===== src/rtl/fetch_pc_npc_stage.sv =====
// ---------------------------------------------------------------------------
// fetch_pc_npc_stage
//   SPARC fetch stage with delayed-branch PC/nPC semantics. Holds the PC/nPC
//   pair, addresses instruction memory with PC, and latches the fetched word
//   into the IF/ID pipeline register. Hazard stalls freeze everything, and
//   branch redirects load nPC so the delay slot (old nPC) is still fetched.
//   Annulled delay-slot instructions are replaced by NOP_INSTR.
//
// Ports
//   clk           rising-edge clock
//   reset         synchronous, active-high reset
//   LE            load enable; 0 = stall (hold PC, nPC, IF/ID)
//   nPC_Sel[1:0]  00/11 nPC+4, 01 TA, 10 Jumpl_Target
//   TA[31:0]      branch/call target from ID
//   Jumpl_Target  jumpl target from ALU
//   Annul         squash the instruction currently being fetched
//   Imem_Data     instruction word at Imem_Addr (combinational ROM)
//   Imem_Addr     = PC
//   PC, nPC       current / next fetch address
//   IF_ID_Instr   instruction presented to decode
//   IF_ID_PC      PC of IF_ID_Instr
//   IF_ID_Valid   1 = real fetched instruction, 0 = injected NOP
// ---------------------------------------------------------------------------
module fetch_pc_npc_stage #(
    parameter logic [31:0] RESET_PC  = 32'h0000_0000,
    parameter logic [31:0] NOP_INSTR = 32'h0100_0000
) (
    input  logic        clk,
    input  logic        reset,
    input  logic        LE,
    input  logic [1:0]  nPC_Sel,
    input  logic [31:0] TA,
    input  logic [31:0] Jumpl_Target,
    input  logic        Annul,
    input  logic [31:0] Imem_Data,
    output logic [31:0] Imem_Addr,
    output logic [31:0] PC,
    output logic [31:0] nPC,
    output logic [31:0] IF_ID_Instr,
    output logic [31:0] IF_ID_PC,
    output logic        IF_ID_Valid
);

    logic [31:0] pc_q;
    logic [31:0] npc_q;
    logic [31:0] npc_d;
    logic [31:0] instr_q;
    logic [31:0] ifid_pc_q;
    logic        valid_q;
    logic        annul_pend_q;
    logic        squash;

    // Targets are word-aligned on load so PC/nPC never carry low bits.
    always_comb begin
        npc_d = npc_q + 32'd4;
        case (nPC_Sel)
            2'b01:   npc_d = {TA[31:2], 2'b00};
            2'b10:   npc_d = {Jumpl_Target[31:2], 2'b00};
            default: npc_d = npc_q + 32'd4;
        endcase
    end

    // An annul seen during a stall is remembered so it still squashes the
    // word that is finally latched on the next advance.
    assign squash = Annul | annul_pend_q;

    always_ff @(posedge clk) begin
        if (reset) begin
            pc_q         <= RESET_PC;
            npc_q        <= RESET_PC + 32'd4;
            instr_q      <= NOP_INSTR;
            ifid_pc_q    <= 32'h0000_0000;
            valid_q      <= 1'b0;
            annul_pend_q <= 1'b0;
        end else if (LE) begin
            ifid_pc_q    <= pc_q;
            instr_q      <= squash ? NOP_INSTR : Imem_Data;
            valid_q      <= ~squash;
            pc_q         <= npc_q;
            npc_q        <= npc_d;
            annul_pend_q <= 1'b0;
        end else if (Annul) begin
            annul_pend_q <= 1'b1;
        end
    end

    assign Imem_Addr   = pc_q;
    assign PC          = pc_q;
    assign nPC         = npc_q;
    assign IF_ID_Instr = instr_q;
    assign IF_ID_PC    = ifid_pc_q;
    assign IF_ID_Valid = valid_q;

endmodule

===== config.mk =====
export PLATFORM = asap7
export DESIGN_NAME = fetch_pc_npc_stage
export DESIGN_NICKNAME = d
export VERILOG_FILES = /design/src/rtl/fetch_pc_npc_stage.sv
export SDC_FILE = /design/constraint.sdc
export NUM_CORES = 1
export LEC_CHECK = 0
export BUFFER_PORTS_ARGS = -buffer_cell BUFx2_ASAP7_75t_R
export CELL_PAD_IN_SITES_DETAIL_PLACEMENT = 1
export CELL_PAD_IN_SITES_GLOBAL_PLACEMENT = 1
export CORE_MARGIN = 3
export CORE_UTILIZATION = 30
export CORNER = TC
export CTS_CLUSTER_DIAMETER = 20
export DETAILED_ROUTE_END_ITERATION = 16
export GPL_TIMING_DRIVEN = 0
export PLACE_DENSITY = 0.77
export SYNTH_ARGS = -nofsm -noshare
export SYNTH_HDL_FRONTEND = slang
export SYNTH_SLANG_ARGS = --single-unit

===== constraint.sdc =====
# times in ps, capacitances in fF
create_clock -name clk -period 535 [get_ports clk]
set_input_delay 107 -clock clk [delete_from_list [all_inputs] [get_ports clk]]
set_output_delay 107 -clock clk [all_outputs]
set_load 0.5 [all_outputs]

===== asap7_excerpts/config.mk =====
# Some lines of asap7/config.mk
# The design's config.mk overrides what is set with ?=.
export DONT_USE_CELLS          = *x1p*_ASAP7* *xp*_ASAP7*
export DONT_USE_CELLS          += SDF* ICG*
export PLACE_DENSITY ?= 0.60
export MIN_ROUTING_LAYER       ?= M2
export MIN_CLK_ROUTING_LAYER   ?= M4
export MAX_ROUTING_LAYER       ?= M7

===== asap7_excerpts/tech.lef =====
# Some lines of asap7/lef/asap7_tech_1x_201209.lef
LAYER M2
  TYPE ROUTING ;
  DIRECTION HORIZONTAL ;
  WIDTH 0.018 ;
  PITCH 0.045 0.036 ;
END M2
LAYER M3
  TYPE ROUTING ;
  DIRECTION VERTICAL ;
  PITCH 0.036 ;
  WIDTH 0.018 ;
END M3
LAYER M4
  TYPE ROUTING ;
  DIRECTION HORIZONTAL ;
  PITCH 0.048 ;
  WIDTH 0.024 ;
END M4
LAYER M5
  TYPE ROUTING ;
  DIRECTION VERTICAL ;
  PITCH 0.048 ;
  WIDTH 0.024 ;
END M5
LAYER M6
  TYPE ROUTING ;
  DIRECTION HORIZONTAL ;
  PITCH 0.064 ;
  WIDTH 0.032 ;
END M6
LAYER M7
  TYPE ROUTING ;
  DIRECTION VERTICAL ;
  PITCH 0.064 ;
  WIDTH 0.032 ;
  TYPE ROUTING ;
  DIRECTION VERTICAL ;
END M7
# Some lines of asap7/lef/asap7sc7p5t_28_R_1x_220121a.lef
SITE asap7sc7p5t
  CLASS CORE ;
  SIZE 0.054 BY 0.270 ;
END asap7sc7p5t

===== asap7_excerpts/setRC.tcl =====
# Some lines of asap7/setRC.tcl
# kohm/um and fF/um, for estimates until the routed wires are extracted.
set_layer_rc -layer M2 -resistance 4.62311E-02 -capacitance 1.84542E-01
set_layer_rc -layer M3 -resistance 3.63251E-02 -capacitance 1.53955E-01
set_layer_rc -layer M4 -resistance 2.03083E-02 -capacitance 1.89434E-01
set_layer_rc -layer M5 -resistance 1.93005E-02 -capacitance 1.71593E-01
set_layer_rc -layer M6 -resistance 1.18619E-02 -capacitance 1.76146E-01
set_layer_rc -layer M7 -resistance 1.25311E-02 -capacitance 1.47030E-01
set_wire_rc -signal -resistance 3.23151E-02 -capacitance 1.73323E-01
set_wire_rc -clock -resistance 5.13971E-02 -capacitance 1.44549E-01

===== asap7_excerpts/cells.lib =====
/* Excerpt of the cell library that the flow read, with its values unchanged. It holds, for a
   selection of cell families, the type with the most total area after synthesis (run 1). It also
   covers part of the worst setup path after synthesis (run 1). Some of that path's arcs have their
   delay table, with only the index points near the path's slews and loads. Where several tables fit
   an arc's edges, the slowest sets its delay; tables that set no delay on this path are left out.
   The other tables are samples, cut to their first index points. All files have the units and
   conditions of the first. Everything else is left out. */
/* asap7/lib/NLDM/asap7sc7p5t_AO_RVT_TT_nldm_211120.lib.gz */
library (asap7sc7p5t_AO_RVT_TT_nldm_211120) {
  delay_model : table_lookup;
  capacitive_load_unit (1,ff);
  leakage_power_unit : "1pW";
  time_unit : "1ps";
  voltage_unit : "1V";
  nom_temperature : 25;
  nom_voltage : 0.7;
  operating_conditions (PVT_0P7V_25C) {
    process : 1;
    temperature : 25;
    voltage : 0.7;
  }
  lu_table_template (delay_template_7x7_x1) {
    variable_1 : input_net_transition;
    variable_2 : total_output_net_capacitance;
  }
  cell (AO21x1_ASAP7_75t_R) {
    area : 0.08748;
    pin (Y) {
      direction : output;
      function : "(A1 * A2) + (B)";
      timing () {
        related_pin : "A2";
        timing_sense : positive_unate;
        timing_type : combinational;
        cell_fall (delay_template_7x7_x1) {
          index_1 ("20, 40");
          index_2 ("0.72, 1.44");
          values ( \
            "23.3386, 26.3504", \
            "28.2761, 31.4172" \
          );
        }
      }
    }
    pin (A1) {
      direction : input;
      capacitance : 0.556025;
    }
    pin (A2) {
      direction : input;
      capacitance : 0.57002;
    }
    pin (B) {
      direction : input;
      capacitance : 0.570737;
    }
  }
}
/* asap7/lib/NLDM/asap7sc7p5t_INVBUF_RVT_TT_nldm_220122.lib.gz */
library (asap7sc7p5t_INVBUF_RVT_TT_nldm_211120) {
  lu_table_template (delay_template_7x7_x1) {
    variable_1 : input_net_transition;
    variable_2 : total_output_net_capacitance;
  }
  cell (BUFx2_ASAP7_75t_R) {
    area : 0.0729;
    leakage_power () {
      value : 136.426;
    }
    pin (Y) {
      direction : output;
      function : "A";
    }
    pin (A) {
      direction : input;
      capacitance : 0.534279;
    }
  }
  cell (BUFx6f_ASAP7_75t_R) {
    area : 0.1458;
    pin (Y) {
      direction : output;
      function : "A";
      timing () {
        related_pin : "A";
        timing_sense : positive_unate;
        timing_type : combinational;
        cell_fall (delay_template_7x7_x1) {
          index_1 ("20, 40");
          index_2 ("5.76, 11.52, 23.04");
          values ( \
            "23.4789, 27.2467, 33.9522", \
            "29.6023, 33.501, 40.2615" \
          );
        }
      }
    }
    pin (A) {
      direction : input;
      capacitance : 1.20287;
    }
  }
}
/* asap7/lib/NLDM/asap7sc7p5t_OA_RVT_TT_nldm_211120.lib.gz */
library (asap7sc7p5t_OA_RVT_TT_nldm_211120) {
  lu_table_template (delay_template_7x7_x1) {
    variable_1 : input_net_transition;
    variable_2 : total_output_net_capacitance;
  }
  power_lut_template (power_template_7x7_x1) {
    variable_1 : input_transition_time;
    variable_2 : total_output_net_capacitance;
  }
  cell (OA211x2_ASAP7_75t_R) {
    area : 0.11664;
    leakage_power () {
      value : 158.446;
    }
    pin (Y) {
      direction : output;
      function : "(A1 * B * C) + (A2 * B * C)";
      timing () {
        related_pin : "B";
        timing_sense : positive_unate;
        timing_type : combinational;
        when : "(A1 * A2 * C)";
        cell_fall (delay_template_7x7_x1) {
          index_1 ("5, 10");
          index_2 ("1.44, 2.88");
          values ( \
            "35.09, 39.0991", \
            "36.8354, 40.8781" \
          );
        }
      }
      internal_power () {
        related_pin : "C";
        when : "(!A1 * A2 * B)";
        rise_power (power_template_7x7_x1) {
          index_1 ("5, 10, 20");
          index_2 ("1.44, 2.88");
          values ( \
            "0.182451, 0.188444", \
            "0.18054, 0.186668", \
            "0.179179, 0.184837" \
          );
        }
      }
    }
    pin (A1) {
      direction : input;
      capacitance : 0.488092;
    }
    pin (A2) {
      direction : input;
      capacitance : 0.516908;
    }
    pin (B) {
      direction : input;
      capacitance : 0.393812;
    }
    pin (C) {
      direction : input;
      capacitance : 0.404454;
    }
  }
}
/* asap7/lib/NLDM/asap7sc7p5t_SEQ_RVT_TT_nldm_220123.lib */
library (asap7sc7p5t_SEQ_RVT_TT_nldm_220123) {
  lu_table_template (delay_template_7x7) {
    variable_1 : input_net_transition;
    variable_2 : total_output_net_capacitance;
  }
  power_lut_template (passive_power_template_7x1) {
    variable_1 : input_transition_time;
  }
  cell (DFFHQNx1_ASAP7_75t_R) {
    area : 0.2916;
    leakage_power () {
      value : 229.737;
    }
    pin (QN) {
      direction : output;
      function : "IQN";
      timing () {
        related_pin : "CLK";
        timing_sense : non_unate;
        timing_type : rising_edge;
        cell_fall (delay_template_7x7) {
          index_1 ("5, 10");
          index_2 ("1.44, 2.88, 5.76");
          values ( \
            "50.6291, 58.9449, 71.3712", \
            "52.3665, 60.6831, 73.1098" \
          );
        }
      }
    }
    pin (CLK) {
      direction : input;
      capacitance : 0.474736;
      internal_power () {
        when : "(!D * !QN)";
        fall_power (passive_power_template_7x1) {
          index_1 ("5, 10");
          values ( \
            "0.573837, 0.570405" \
          );
        }
      }
    }
    pin (D) {
      direction : input;
      capacitance : 0.558822;
    }
    ff (IQN,IQNN) {
      clocked_on : "CLK";
      next_state : "!D";
    }
  }
}
/* asap7/lib/NLDM/asap7sc7p5t_SIMPLE_RVT_TT_nldm_211120.lib.gz */
library (asap7sc7p5t_SIMPLE_RVT_TT_nldm_211120) {
  lu_table_template (delay_template_7x7_x1) {
    variable_1 : input_net_transition;
    variable_2 : total_output_net_capacitance;
  }
  cell (OR4x1_ASAP7_75t_R) {
    area : 0.10206;
    pin (Y) {
      direction : output;
      function : "(A) + (B) + (C) + (D)";
      timing () {
        related_pin : "C";
        timing_sense : positive_unate;
        timing_type : combinational;
        cell_fall (delay_template_7x7_x1) {
          index_1 ("10, 20, 40, 80");
          index_2 ("0.72, 1.44, 2.88");
          values ( \
            "37.0221, 41.0928, 47.6996", \
            "39.0437, 43.1296, 49.7185", \
            "42.902, 46.9748, 53.553", \
            "48.9047, 53.1594, 59.9944" \
          );
        }
      }
      timing () {
        related_pin : "D";
        timing_sense : positive_unate;
        timing_type : combinational;
        cell_fall (delay_template_7x7_x1) {
          index_1 ("10, 20");
          index_2 ("1.44, 2.88");
          values ( \
            "41.7428, 48.3407", \
            "43.6281, 50.2253" \
          );
        }
      }
    }
    pin (A) {
      direction : input;
      capacitance : 0.596175;
    }
    pin (B) {
      direction : input;
      capacitance : 0.551855;
    }
    pin (C) {
      direction : input;
      capacitance : 0.547777;
    }
    pin (D) {
      direction : input;
      capacitance : 0.567232;
    }
  }
}

After elaboration in Yosys (flattened, before gate mapping)
Index checks and enable logic that the tools add are counted.
W data, S select, Z words.
- equality and inequality tests: 2
- muxes and demuxes: 2
- bitwise logic cells: 2
- $add $sub $neg: 1
- reductions and logical operators: 1
- operators with widths (kind ; number):
    $pmux W32 S2 ; 1
    $add A32 B3 Y32 const B ; 1
    $mux W32 ; 1
    $eq A2 B1 Y1 const B ; 1
    $eq A2 B2 Y1 const B ; 1
    $reduce_or A2 Y1 ; 1
    $not A1 Y1 ; 1
    $or A1 B1 Y1 ; 1
- input bits: 102
- word-level logic and storage cells: 14
- register bits after elaboration: 130

Logic depth before layout (Yosys ltp)
Gate-level depths: netlist (run 1).
- depth after elaboration: 2
- mapped depth: 7
- mapped depth without buffers: 5

Worst setup path after synthesis (run 1)
No wires, ideal clock.
- kind: register to register
- start: reg npc_q[6] (netlist: nPC[6])
- end: reg npc_q[19] (netlist: nPC[19])
- clock period less this slack: 298.7 ps
- library setup time: 6.8 ps
- setup slack: 236.3 ps
- stages on the path, launching flop included: 7
- path buffers: 1
- data required time: 528.2 ps
- data arrival time: 291.9 ps
- path through: DFFHQNx1 > OR4x1 > OR4x1 > BUFx6f > OR4x1 > AO21x1 > OA211x2
- cells in the longest elaborated chain, start to end: 2
- RTL lines (element ; RTL line ; text):
    start: declaration ; 45 ; logic [31:0] npc_q;
    start signal: assignment ; 70 ; npc_q <= RESET_PC + 32'd4;
    start signal: assignment ; 80 ; npc_q <= npc_d;
    $add A32 B3 Y32 ; 59 ; default: npc_d = npc_q + 32'd4;
    $pmux W32 S2 ; 56 ; case (nPC_Sel)
Every way passes these cells.
A chain may end at the register's enable or synchronous reset.

Final worst setup path (run 1)
Ends and elaborated chain as after synthesis.

Cells and area after synthesis (run 1), for the excerpt's cell types
- cells by type (library cell ; number ; area (sq um)):
    DFFHQNx1 ; 124 ; 36.158
    OA211x2 ; 74 ; 8.631
    BUFx2 ; 94 ; 6.853
    OR4x1 ; 19 ; 1.939
    AO21x1 ; 20 ; 1.750
    BUFx6f ; 2 ; 0.292
    types not in the excerpt (25) ; 366 ; 31.712
    total ; 699 ; 87.334

Worst setup path after synthesis (run 1), arc by arc
No wires, ideal clock.
- kind: register to register
- launch clock arrival: 0.0 ps
- arc by arc (library cell ; arc ; edges ; input slew (ps) ; load capacitance (fF) ; arc delay (ps)):
    DFFHQNx1 ; CLK->QN ; rise->fall ; 0.0 ; 4.35 ; 63.6
    OR4x1 ; B->Y ; fall->fall ; 44.3 ; 3.67 ; 56.7
    OR4x1 ; C->Y ; fall->fall ; 34.0 ; 1.75 ; 47.2
    BUFx6f ; A->Y ; fall->fall ; 21.4 ; 8.49 ; 25.7
    OR4x1 ; D->Y ; fall->fall ; 14.5 ; 1.53 ; 43.0
    AO21x1 ; A2->Y ; fall->fall ; 20.1 ; 0.39 ; 22.0
    OA211x2 ; B->Y ; fall->fall ; 8.1 ; 0.56 ; 33.7
- data arrival time: 291.9 ps
- data required time: 528.2 ps
- setup slack: 236.3 ps

==> results.json, run 1 <==
{
  "reg2reg_to": "nPC[19]",
  "diodes": 0,
  "fin_cells": 1111,
  "vias": 7861,
  "hold_violations": 0,
  "worst-r2r-setup-slack_ps": 207,
  "register_area_um2": 36.16,
  "worstSkewPairLatency_ps": 85,
  "dieArea_um2": 531.9,
  "synthToLayoutAreaGrowth_pct": 33.37,
  "nFillCells": 1854,
  "synth_compound_area_share_pct": 28.30,
  "dp.cells": 1079,
  "ctsResizeCount": 0,
  "netlist_instances": 699,
  "clock_sinks": 124,
  "crit_path_start": "nPC[6]",
  "initial_core_util_pct": 30.67,
  "multiInputGateArea_um2": 38.05,
  "start_kind": "flop",
  "min_period_ps": 327.9,
  "post-route-period-util_pct": 61.28,
  "grt_pass1_wl_um": 4679,
  "synth-simple-area-share_pct": 14.72,
  "ys_warn_count": 1,
  "ctsHoldBuffers": 0,
  "fin_tns_setup_ps": 0,
  "end_kind": "flop",
  "crit_type": "reg2reg",
  "cts_made_buffers": 17,
  "fin_nets": 1076,
  "fmax_mhz": 3050,
  "drv_slew": 0,
  "worst_pin_slew_ps": 73.31,
  "vdd_ir_drop_max_v": 0.002255,
  "cp-endpoint": "nPC[19]",
  "root_buffer": "BUFx4",
  "wl_um": 3393,
  "synth-seq-area-share_pct": 41.40,
  "reg2regPathDepth": 6,
  "finalSetupViolations": 0,
  "drt.antenna.violating_nets": 0,
  "drv_cap": 0,
  "synth_comb_area_leader": "compound AO/OA/AOI/OAI gates",
  "clk_pin_slew_ps": 17,
  "drive_gt1_share_pct": 49.75,
  "htree_levels": 4,
  "cts_setup_buffers": 0,
  "finalClockSkew_ps": 5.823,
  "r2r-start": "nPC[6]",
  "ioPinCount": 263,
  "gr-usage-all-layers_pct": 7.386,
  "synthXorXnorAreaFrac_pct": 0.5509,
  "p_per_area_mw_per_mm2": 6906,
  "cp_max_fo": 10,
  "synth_seq_cells": 124,
  "grt_pass1_vias": 7227,
  "rows": 62,
  "grt_max_degree": 17,
  "io_buffers": 249,
  "core_um2": 284.7,
  "clk_path_buf_depth": 2,
  "rsz0062_at_grt": "no",
  "vias_per_cell": 7.076,
  "relSlewSlack_pct": 77.09,
  "die_w_um": 23.06,
  "firstDrtPassIters": 6,
  "synth_fa_ha_area_share_pct": 0,
  "hpwl_um": 2801,
  "drtIter0Drc": 202,
  "outcome": "finished, final reports clean",
  "cts_tree": "done",
  "syn_area_um2": 87.33,
  "critical_path_required_ps": 612,
  "wl_per_cell_um": 3.054,
  "syn_avg_cell_area_um2": 0.1249,
  "globalplace.congestion": 0.5559,
  "p_leak_nw": 104.0,
  "ys_types": 31,
  "arrival_ps": 405,
  "grt-ovfl-total": 0,
  "hp-class": "in2reg",
  "die_h_um": 23.06,
  "drc": 0
}
-- area by class of cell --
type / count / share of cell area (%)
Clock buffer: 27 / 5.257
Tie cell: 8 / 0.3004
Multi-Input combinational cell: 344 / 32.67
Inverter: 133 / 4.994
Sequential cell: 124 / 31.04
Timing Repair Buffer: 249 / 15.58
Tap cell: 124 / 3.104
Buffer: 97 / 6.234
Clock inverter: 5 / 0.8136
-- sequential cells by signal (all words and copies together), names as in the netlist --
name and flops:
IF_ID_Valid 1, IF_ID_PC 30, annul_pend_q 1, nPC 30
IF_ID_Instr 32, Imem_Addr 30
-- logic make-up after synthesis --
family	count (synthesis)
buffers and inverters	230
AO/OA/AOI/OAI	204
AND/OR/NAND/NOR	137
flip-flops	124
XOR/XNOR	3
other	1
-- worst min path at each step --
stage / startpoint / endpoint / slack [ps] / cells past startpoint
6_report: Imem_Data[21] / IF_ID_Instr[21] / 42 / 2
5_1_grt: Imem_Data[18] / IF_ID_Instr[18] / 37 / 2
4_1_cts: Imem_Data[20] / IF_ID_Instr[20] / 40 / 2
3_5_place_dp: IF_ID_Instr[24] / IF_ID_Instr[24] / 53 / 1
3_3_place_gp: IF_ID_Instr[24] / IF_ID_Instr[24] / 52 / 1
2_1_floorplan: IF_ID_Instr[24] / IF_ID_Instr[24] / 51 / 1
-- Yosys cell counts --
library cell	number	share of area, %
BUFx2	94	7.8
AOI21x1	7	0.93
BUFx4f	1	0.13
OR3x1	14	1.4
OAI21x1	8	1.1
OR4x1	19	2.2
OR5x1	5	0.67
AOI211x1	3	0.60
AND2x2	6	0.60
OA221x2	1	0.27
AOI22x1	14	2.3
XOR2x2	1	0.18
BUFx6f	2	0.33
NOR2x1	8	0.80
DFFHQNx1	124	41
AO32x1	32	4.3
AND4x1	1	0.12
AO221x1	13	2.2
AO21x1	20	2.0
OR2x2	5	0.50
XNOR2x2	2	0.37
TIELOx1	1	0.050
NOR3x1	6	1.1
INVx1	133	6.7
AOI221x1	4	0.93
AND3x1	8	0.80
OA211x2	74	9.9
OA21x2	19	2.2
AO22x1	4	0.60
NAND2x1	65	6.5
AO222x2	5	1.0
-- cell usage in the layout, fill, tap and decap left out, types with 3 or more instances in the layout --
| cell | n |
|---|---|
| AND2x2 | 6 |
| AND3x1 | 8 |
| AO21x1 | 20 |
| AO221x1 | 13 |
| AO222x2 | 5 |
| AO22x1 | 4 |
| AO32x1 | 32 |
| AOI211x1 | 3 |
| AOI21x1 | 7 |
| AOI221x1 | 4 |
| AOI22x1 | 14 |
| BUFx10 | 20 |
| BUFx2 | 344 |
| BUFx24 | 4 |
| DFFHQNx1 | 124 |
| INVx1 | 133 |
| NAND2x1 | 65 |
| NOR2x1 | 8 |
| NOR3x1 | 6 |
| OA211x2 | 74 |
| OA21x2 | 19 |
| OAI21x1 | 8 |
| OR2x2 | 5 |
| OR3x1 | 14 |
| OR4x1 | 19 |
| OR5x1 | 5 |
| TIELOx1 | 8 |
-- stage by stage --
stage | total power (W) | hold WS [ps] | utilization [%] | cell area (um2) | setup WS (ps)
3_5_place_dp | 0.0004389 | 53.24 | 38.42 | 109.4 | 188.4
4_1_cts | 0.0008083 | 40.15 | 40.91 | 116.5 | 210.1
2_1_floorplan | 0.0003872 | 50.86 | - | 87.64 | 236.3
3_3_place_gp | 0.0004376 | 52.47 | 38.42 | 109.4 | 191.6
5_1_grt | 0.0008241 | 37.17 | 40.91 | 116.5 | 201.4
6_report | 0.0008044 | 41.55 | 40.91 | 116.5 | 207.1
-- worst max-delay path, stage by stage (launching register included) --
cell,delay [ps]
DFFHQNx1,73
OR4x1,63
OR4x1,50
BUFx6f,27
OR4x1,46
AO21x1,23
OA211x2,34
-- power by group --
part	internal (W)	total, W	switching [W]
Clock	0.000247	0.000375	0.000128
Combinational	0.0000642	0.000125	0.0000606
Sequential	0.000294	0.000304	0.0000105
Total	0.000605	0.000804	0.000199
-- layer usage --
metal  track usage (%)  up-vias  wire, um
M1                   -     2916         -
M2               13.86     4153      1143
M3               12.20      652      1313
M4               6.878      138       652
M5               3.973        2       279
M6                   0        0         3
M7                   0        -         0
Note: power is estimated with default switching activity, not from simulation.
==> run 2, diff against run 1 <==
- clock period: 535 -> 305 ps (I/O delays scaled with it)
==> run 2 against run 1 <==
Net effect:
- hold slack got worse by 37 ps
- clock-buffer cell count stayed put
- critical endpoint is now nPC[31]
- non-clock buffer count is 55 higher
- routed wire length up 4.2%
- utilization up 1.6 points
- cell count rose by 5.0%
==> results.json, run 2 (synthesis results as in run 1) <==
{
  "clk_pin_slew_ps": 16,
  "worst_pin_slew_ps": 73.75,
  "die_h_um": 23.06,
  "finalSetupViolations": 0,
  "drv_slew": 0,
  "crit_type": "reg2reg",
  "fmax_mhz": 3296,
  "cts_tree": "done",
  "largest_register_ffs": 32,
  "grt_pass1_wl_um": 4850,
  "p_per_area_mw_per_mm2": 11770,
  "rows": 62,
  "diodes": 0,
  "finish.utilization_pct": 42.50,
  "busiest_layer": "M2",
  "grt_max_degree": 17,
  "rsz0062_at_grt": "yes",
  "dieArea_um2": 531.9,
  "hp-class": "in2reg",
  "outcome": "finished, final reports clean",
  "worstSkewPairLatency_ps": 85,
  "synthToLayoutAreaGrowth_pct": 38.58,
  "hpwl_um": 2801,
  "path_delay_family": "simple AND/OR/NAND/NOR gates",
  "min_period_ps": 303.4,
  "finalClockSkew_ps": 6.308,
  "use_m3_pct": 13.04,
  "fin_nets": 1131,
  "clock_sinks": 124,
  "wl_um": 3536,
  "io_buffers": 249,
  "cp_max_fo": 7,
  "die_w_um": 23.06,
  "m4_usage_pct": 6.697,
  "drc": 0,
  "slowest_delay_ps": 72,
  "drive_gt1_share_pct": 52.69,
  "firstDrtPassIters": 4,
  "layout_commonest_cell": "BUFx2",
  "cts_made_buffers": 17,
  "nFillCells": 1899,
  "cp_slowest_cell": "DFFHQNx1",
  "vias_per_cell": 7.025,
  "worst-path-buf-inv": 2,
  "grt-ovfl-total": 0,
  "crit_top_cell": "OR4x1",
  "hold_violations": 0,
  "stdcell_area_um2": 121.0,
  "htree_levels": 4,
  "final_cell_mix": "BUFx2, INVx1, DFFHQNx1",
  "fin_cells": 1166,
  "initial_core_util_pct": 30.67,
  "root_buffer": "BUFx4",
  "vias": 8191,
  "gr-usage-all-layers_pct": 7.654,
  "post-route-period-util_pct": 99.46,
  "drt.antenna.violating_nets": 0,
  "grt_pass1_vias": 7431,
  "arrival_ps": 374,
  "start_kind": "flop",
  "gr-usage-m2_pct": 14.39,
  "p_leak_nw": 111.1,
  "globalplace.congestion": 0.5559,
  "vdd_ir_drop_max_v": 0.003989,
  "dp.cells": 1079,
  "core_um2": 284.7,
  "critical_path_required_ps": 376,
  "ioPinCount": 263,
  "end_kind": "flop",
  "clk_path_buf_depth": 2,
  "wl_per_cell_um": 3.033,
  "drv_cap": 0,
  "cp_cell_sequence": "OR4x1 -> OR4x1 -> BUFx6f -> BUFx3 -> NOR3x1 -> OA21x2 -> OA221x2",
  "relSlewSlack_pct": 76.95,
  "drtIter0Drc": 210,
  "place_area_um2": 109.4
}
==> run 2: changes by cell type in the layout (fill, tap and decap cells not counted) <==
cell      delta
BUFx4f       -1
DFFHQNx2     +3
DFFHQNx1     -3
BUFx6f       +3
BUFx3       +22
BUFx2       +31
==> run 2: layer usage <==
layer	part of all wire [%]	routed length, um
M3	40	1432
M6	0	0
M2	34	1189
M5	7.9	280
M7	0	0
M4	18	634
==> run 2: cell type report <==
type	count	area, um2	share of cell area, %
inverters	133	5.817	4.807
well taps	124	3.616	2.988
clock buffers	27	6.124	5.060
plain buffers	97	7.334	6.059
repair buffers	304	22.58	18.66
flip-flops and latches	124	36.20	29.91
tie cells	8	0.3499	0.2891
clock inverters	5	0.9477	0.7830
multi-input cells	344	38.05	31.44
==> run 2: tightest hold or removal path, stage by stage <==
cell and delay (ps):
BUFx2 16, AOI22x1 13, AOI22x1 11
==> run 2: power breakdown <==
group          internal [W]  leakage [nW]  total, W  switching (W)
Sequential         0.000515          28.0  0.000533      0.0000175
Clock              0.000434          9.98  0.000659       0.000225
Combinational      0.000121          73.2  0.000233       0.000111
==> run 2: timing repair <==
action / 4_1_cts / 5_1_grt
gates cloned: 0 / 0
gates resized for setup: 2 / 5
hold buffers: 32 / 2
pin swaps: 2 / 8
endpoints found under the setup margin: 9 / 6
endpoints found under the hold margin: 32 / 2
setup buffers: 6 / 15
==> run 2: per-stage QoR <==
step | hold WS, ps | power (W) | setup TNS [ps] | worst slack, ps
final | 4.110 | 0.001424 | 0 | 1.644
after global routing | 1.138 | 0.001458 | -0.8125 | -0.8125
after CTS | 0.1346 | 0.001427 | -6.925 | -6.925
after detailed placement | 53.24 | 0.0007697 | -23.94 | -12.91
after global placement | 52.47 | 0.0007675 | -20.20 | -11.39
after floorplan | 50.86 | 0.0006792 | 0 | 6.319
==> run 2: path summary, 6_finish.rpt <==
kind              startpoint              end  slack [ps]  cells after the start
max                   nPC[9]          nPC[31]           2                      7
min                    TA[2]           nPC[2]           4                      3
max reg2reg           nPC[9]          nPC[31]           2                      7
min reg2reg  IF_ID_Instr[24]  IF_ID_Instr[24]          54                      1
==> run 3, diff against run 2 <==
- REMOVE_ABC_BUFFERS: default -> 1
==> run 3 against run 2 <==
Net effect:
- non-clock buffer count shrank 90
- first-iteration DRC count is 2.9% higher
- clock power shrank 7.0%
- flip-flop and latch count is the same
- combinational power down 8%
- clock-buffer cell count fell by 3
- register-to-register slack better by 7 ps
- die area is the same
- critical path depth increased by 1
- largest power group unchanged
- final area decreased by 4.6%
- global-route usage shrank 0.71 points
==> results.json, run 3 (synthesis results as in run 1) <==
{
  "outcome": "finished, final reports clean",
  "core_um2": 284.7,
  "initial_core_util_pct": 30.67,
  "critical_path_required_ps": 369,
  "clk_path_buf_depth": 2,
  "start_kind": "input port",
  "layout_commonest_cell": "BUFx2",
  "die_h_um": 23.06,
  "end_kind": "flop",
  "wl_per_cell_um": 2.954,
  "vias": 7544,
  "firstDrtPassIters": 4,
  "grt_max_degree": 59,
  "io_buffers": 250,
  "globalplace.congestion": 0.5322,
  "p_leak_nw": 104.6,
  "fin_tns_setup_ps": 0,
  "grt-ovfl-total": 0,
  "vias_per_cell": 7.011,
  "dp_slack_ps": -126.1,
  "clk_pin_slew_ps": 15,
  "p_per_area_mw_per_mm2": 11800,
  "hold_violations": 0,
  "cp_max_fo": 58,
  "wl_um": 3179,
  "whs_ps": 3.838,
  "drv_slew": 0,
  "cts_tree": "done",
  "largest_register_ffs": 32,
  "crit_type": "in2reg",
  "dieArea_um2": 531.9,
  "drive_gt1_share_pct": 49.47,
  "drt.antenna.violating_nets": 0,
  "cts_made_buffers": 17,
  "root_buffer": "BUFx4",
  "power.internal_w": 0.001014,
  "worst_pin_slew_ps": 168.6,
  "grt_pass1_wl_um": 4520,
  "p_seq_share_pct": 39.3,
  "p_switching_w": 0.0003491,
  "arrival_ps": 369,
  "finalSetupViolations": 0,
  "clock_sinks": 124,
  "routed-wl-m4_um": 526,
  "worst_slack_ps": 0.1042,
  "htree_levels": 4,
  "vdd_ir_drop_max_v": 0.003852,
  "gr-usage-all-layers_pct": 6.941,
  "hp-class": "in2reg",
  "fin_nets": 1041,
  "drc": 0,
  "worstSkewPairLatency_ps": 84,
  "rows": 62,
  "post-route-period-util_pct": 99.97,
  "wl_m3_um": 1300,
  "die_w_um": 23.06,
  "min_period_ps": 304.9,
  "hpwl_um": 2370,
  "fmax_mhz": 3280,
  "ioPinCount": 263,
  "final_cell_mix": "BUFx2, INVx1, DFFHQNx1",
  "synthToLayoutAreaGrowth_pct": 32.27,
  "finalClockSkew_ps": 5.776,
  "place_area_um2": 104.1,
  "drv_cap": 0,
  "grt_pass1_vias": 7327,
  "clockPowerShare_pct": 44.9,
  "power_frac_comb_pct": 15.7,
  "wl_m2_um": 1107,
  "drtIter0Drc": 216,
  "p_sw_share_pct": 25.61,
  "stdcell_area_um2": 115.5,
  "nFillCells": 1807,
  "rsz0062_at_grt": "yes",
  "diodes": 0,
  "relSlewSlack_pct": 47.32
}
-- run 3: changes by cell type in the layout (fill, tap and decap cells not counted), moves of 2 or more --
cell / before / now
BUFx16f: 0 / 3
BUFx2: 375 / 284
BUFx3: 22 / 19
BUFx6f: 5 / 1
DFFHQNx1: 121 / 116
DFFHQNx2: 3 / 8
INVx1: 133 / 131
INVx3: 1 / 4
INVx5: 2 / 4
OR4x1: 19 / 17
OR4x2: 0 / 2
-- run 3: layout make-up --
cell class	count	area, um2	area share, %
Clock inverter	8	0.7436	0.6437
Sequential cell	124	36.28	31.40
Clock buffer	24	5.365	4.645
Inverter	133	6.124	5.301
Tap cell	124	3.616	3.130
Multi-Input combinational cell	344	38.24	33.11
Timing Repair Buffer	311	24.80	21.47
Tie cell	8	0.3499	0.3029
-- run 3: critical path, cell delays in order --
cell and delay [ps]:
BUFx4f 41, BUFx24 47, CKINVDCx8 36, BUFx16f 36
NAND2x1 23, AND3x1 26, OA21x2 21, AO32x1 23
-- run 3: metrics by stage --
stage	std cells	utilization (%)	total power (W)
after floorplan	609	-	0.0006514
after global placement	983	35.90	0.0007539
after detailed placement	988	36.56	0.0007535
after CTS	1067	40.06	0.001372
after global routing	1076	40.57	0.001401
final	1076	40.57	0.001363
-- run 3: final timing paths --
check,startpoint,endpoint,slack (ps),depth (start not counted)
worst max-delay path,LE,nPC[28],0.1,8
worst min-delay path,TA[2],nPC[2],4,3
worst max register to register,nPC[5],nPC[24],9,6
worst min register to register,IF_ID_Instr[24],IF_ID_Instr[24],53,1
-- run 3: power groups by stage --
stage	Sequential (W)	Clock [W]	Combinational, W
finish	0.000536	0.000613	0.000215
global route	0.000537	0.000635	0.000229
CTS	0.000537	0.000621	0.000214
detailed placement	0.000554	0	0.000199
global placement	0.000554	0	0.000200
floorplan	0.000550	0	0.000102
-- run 3: layer usage --
metal	track usage (%)	share of wire, %
M7	0	0
M6	0	0
M5	3.406	7.7
M4	6.087	17
M3	12.02	41
M2	12.99	35
-- run 3: what timing repair did --
item / in CTS / in global routing
hold buffers: 32 / 2
cloned: 0 / 0
endpoints found under the setup margin: 53 / 40
setup buffers: 15 / 5
gates resized for setup: 10 / 12
hold endpoints to repair: 32 / 2
pin swaps: 2 / 2
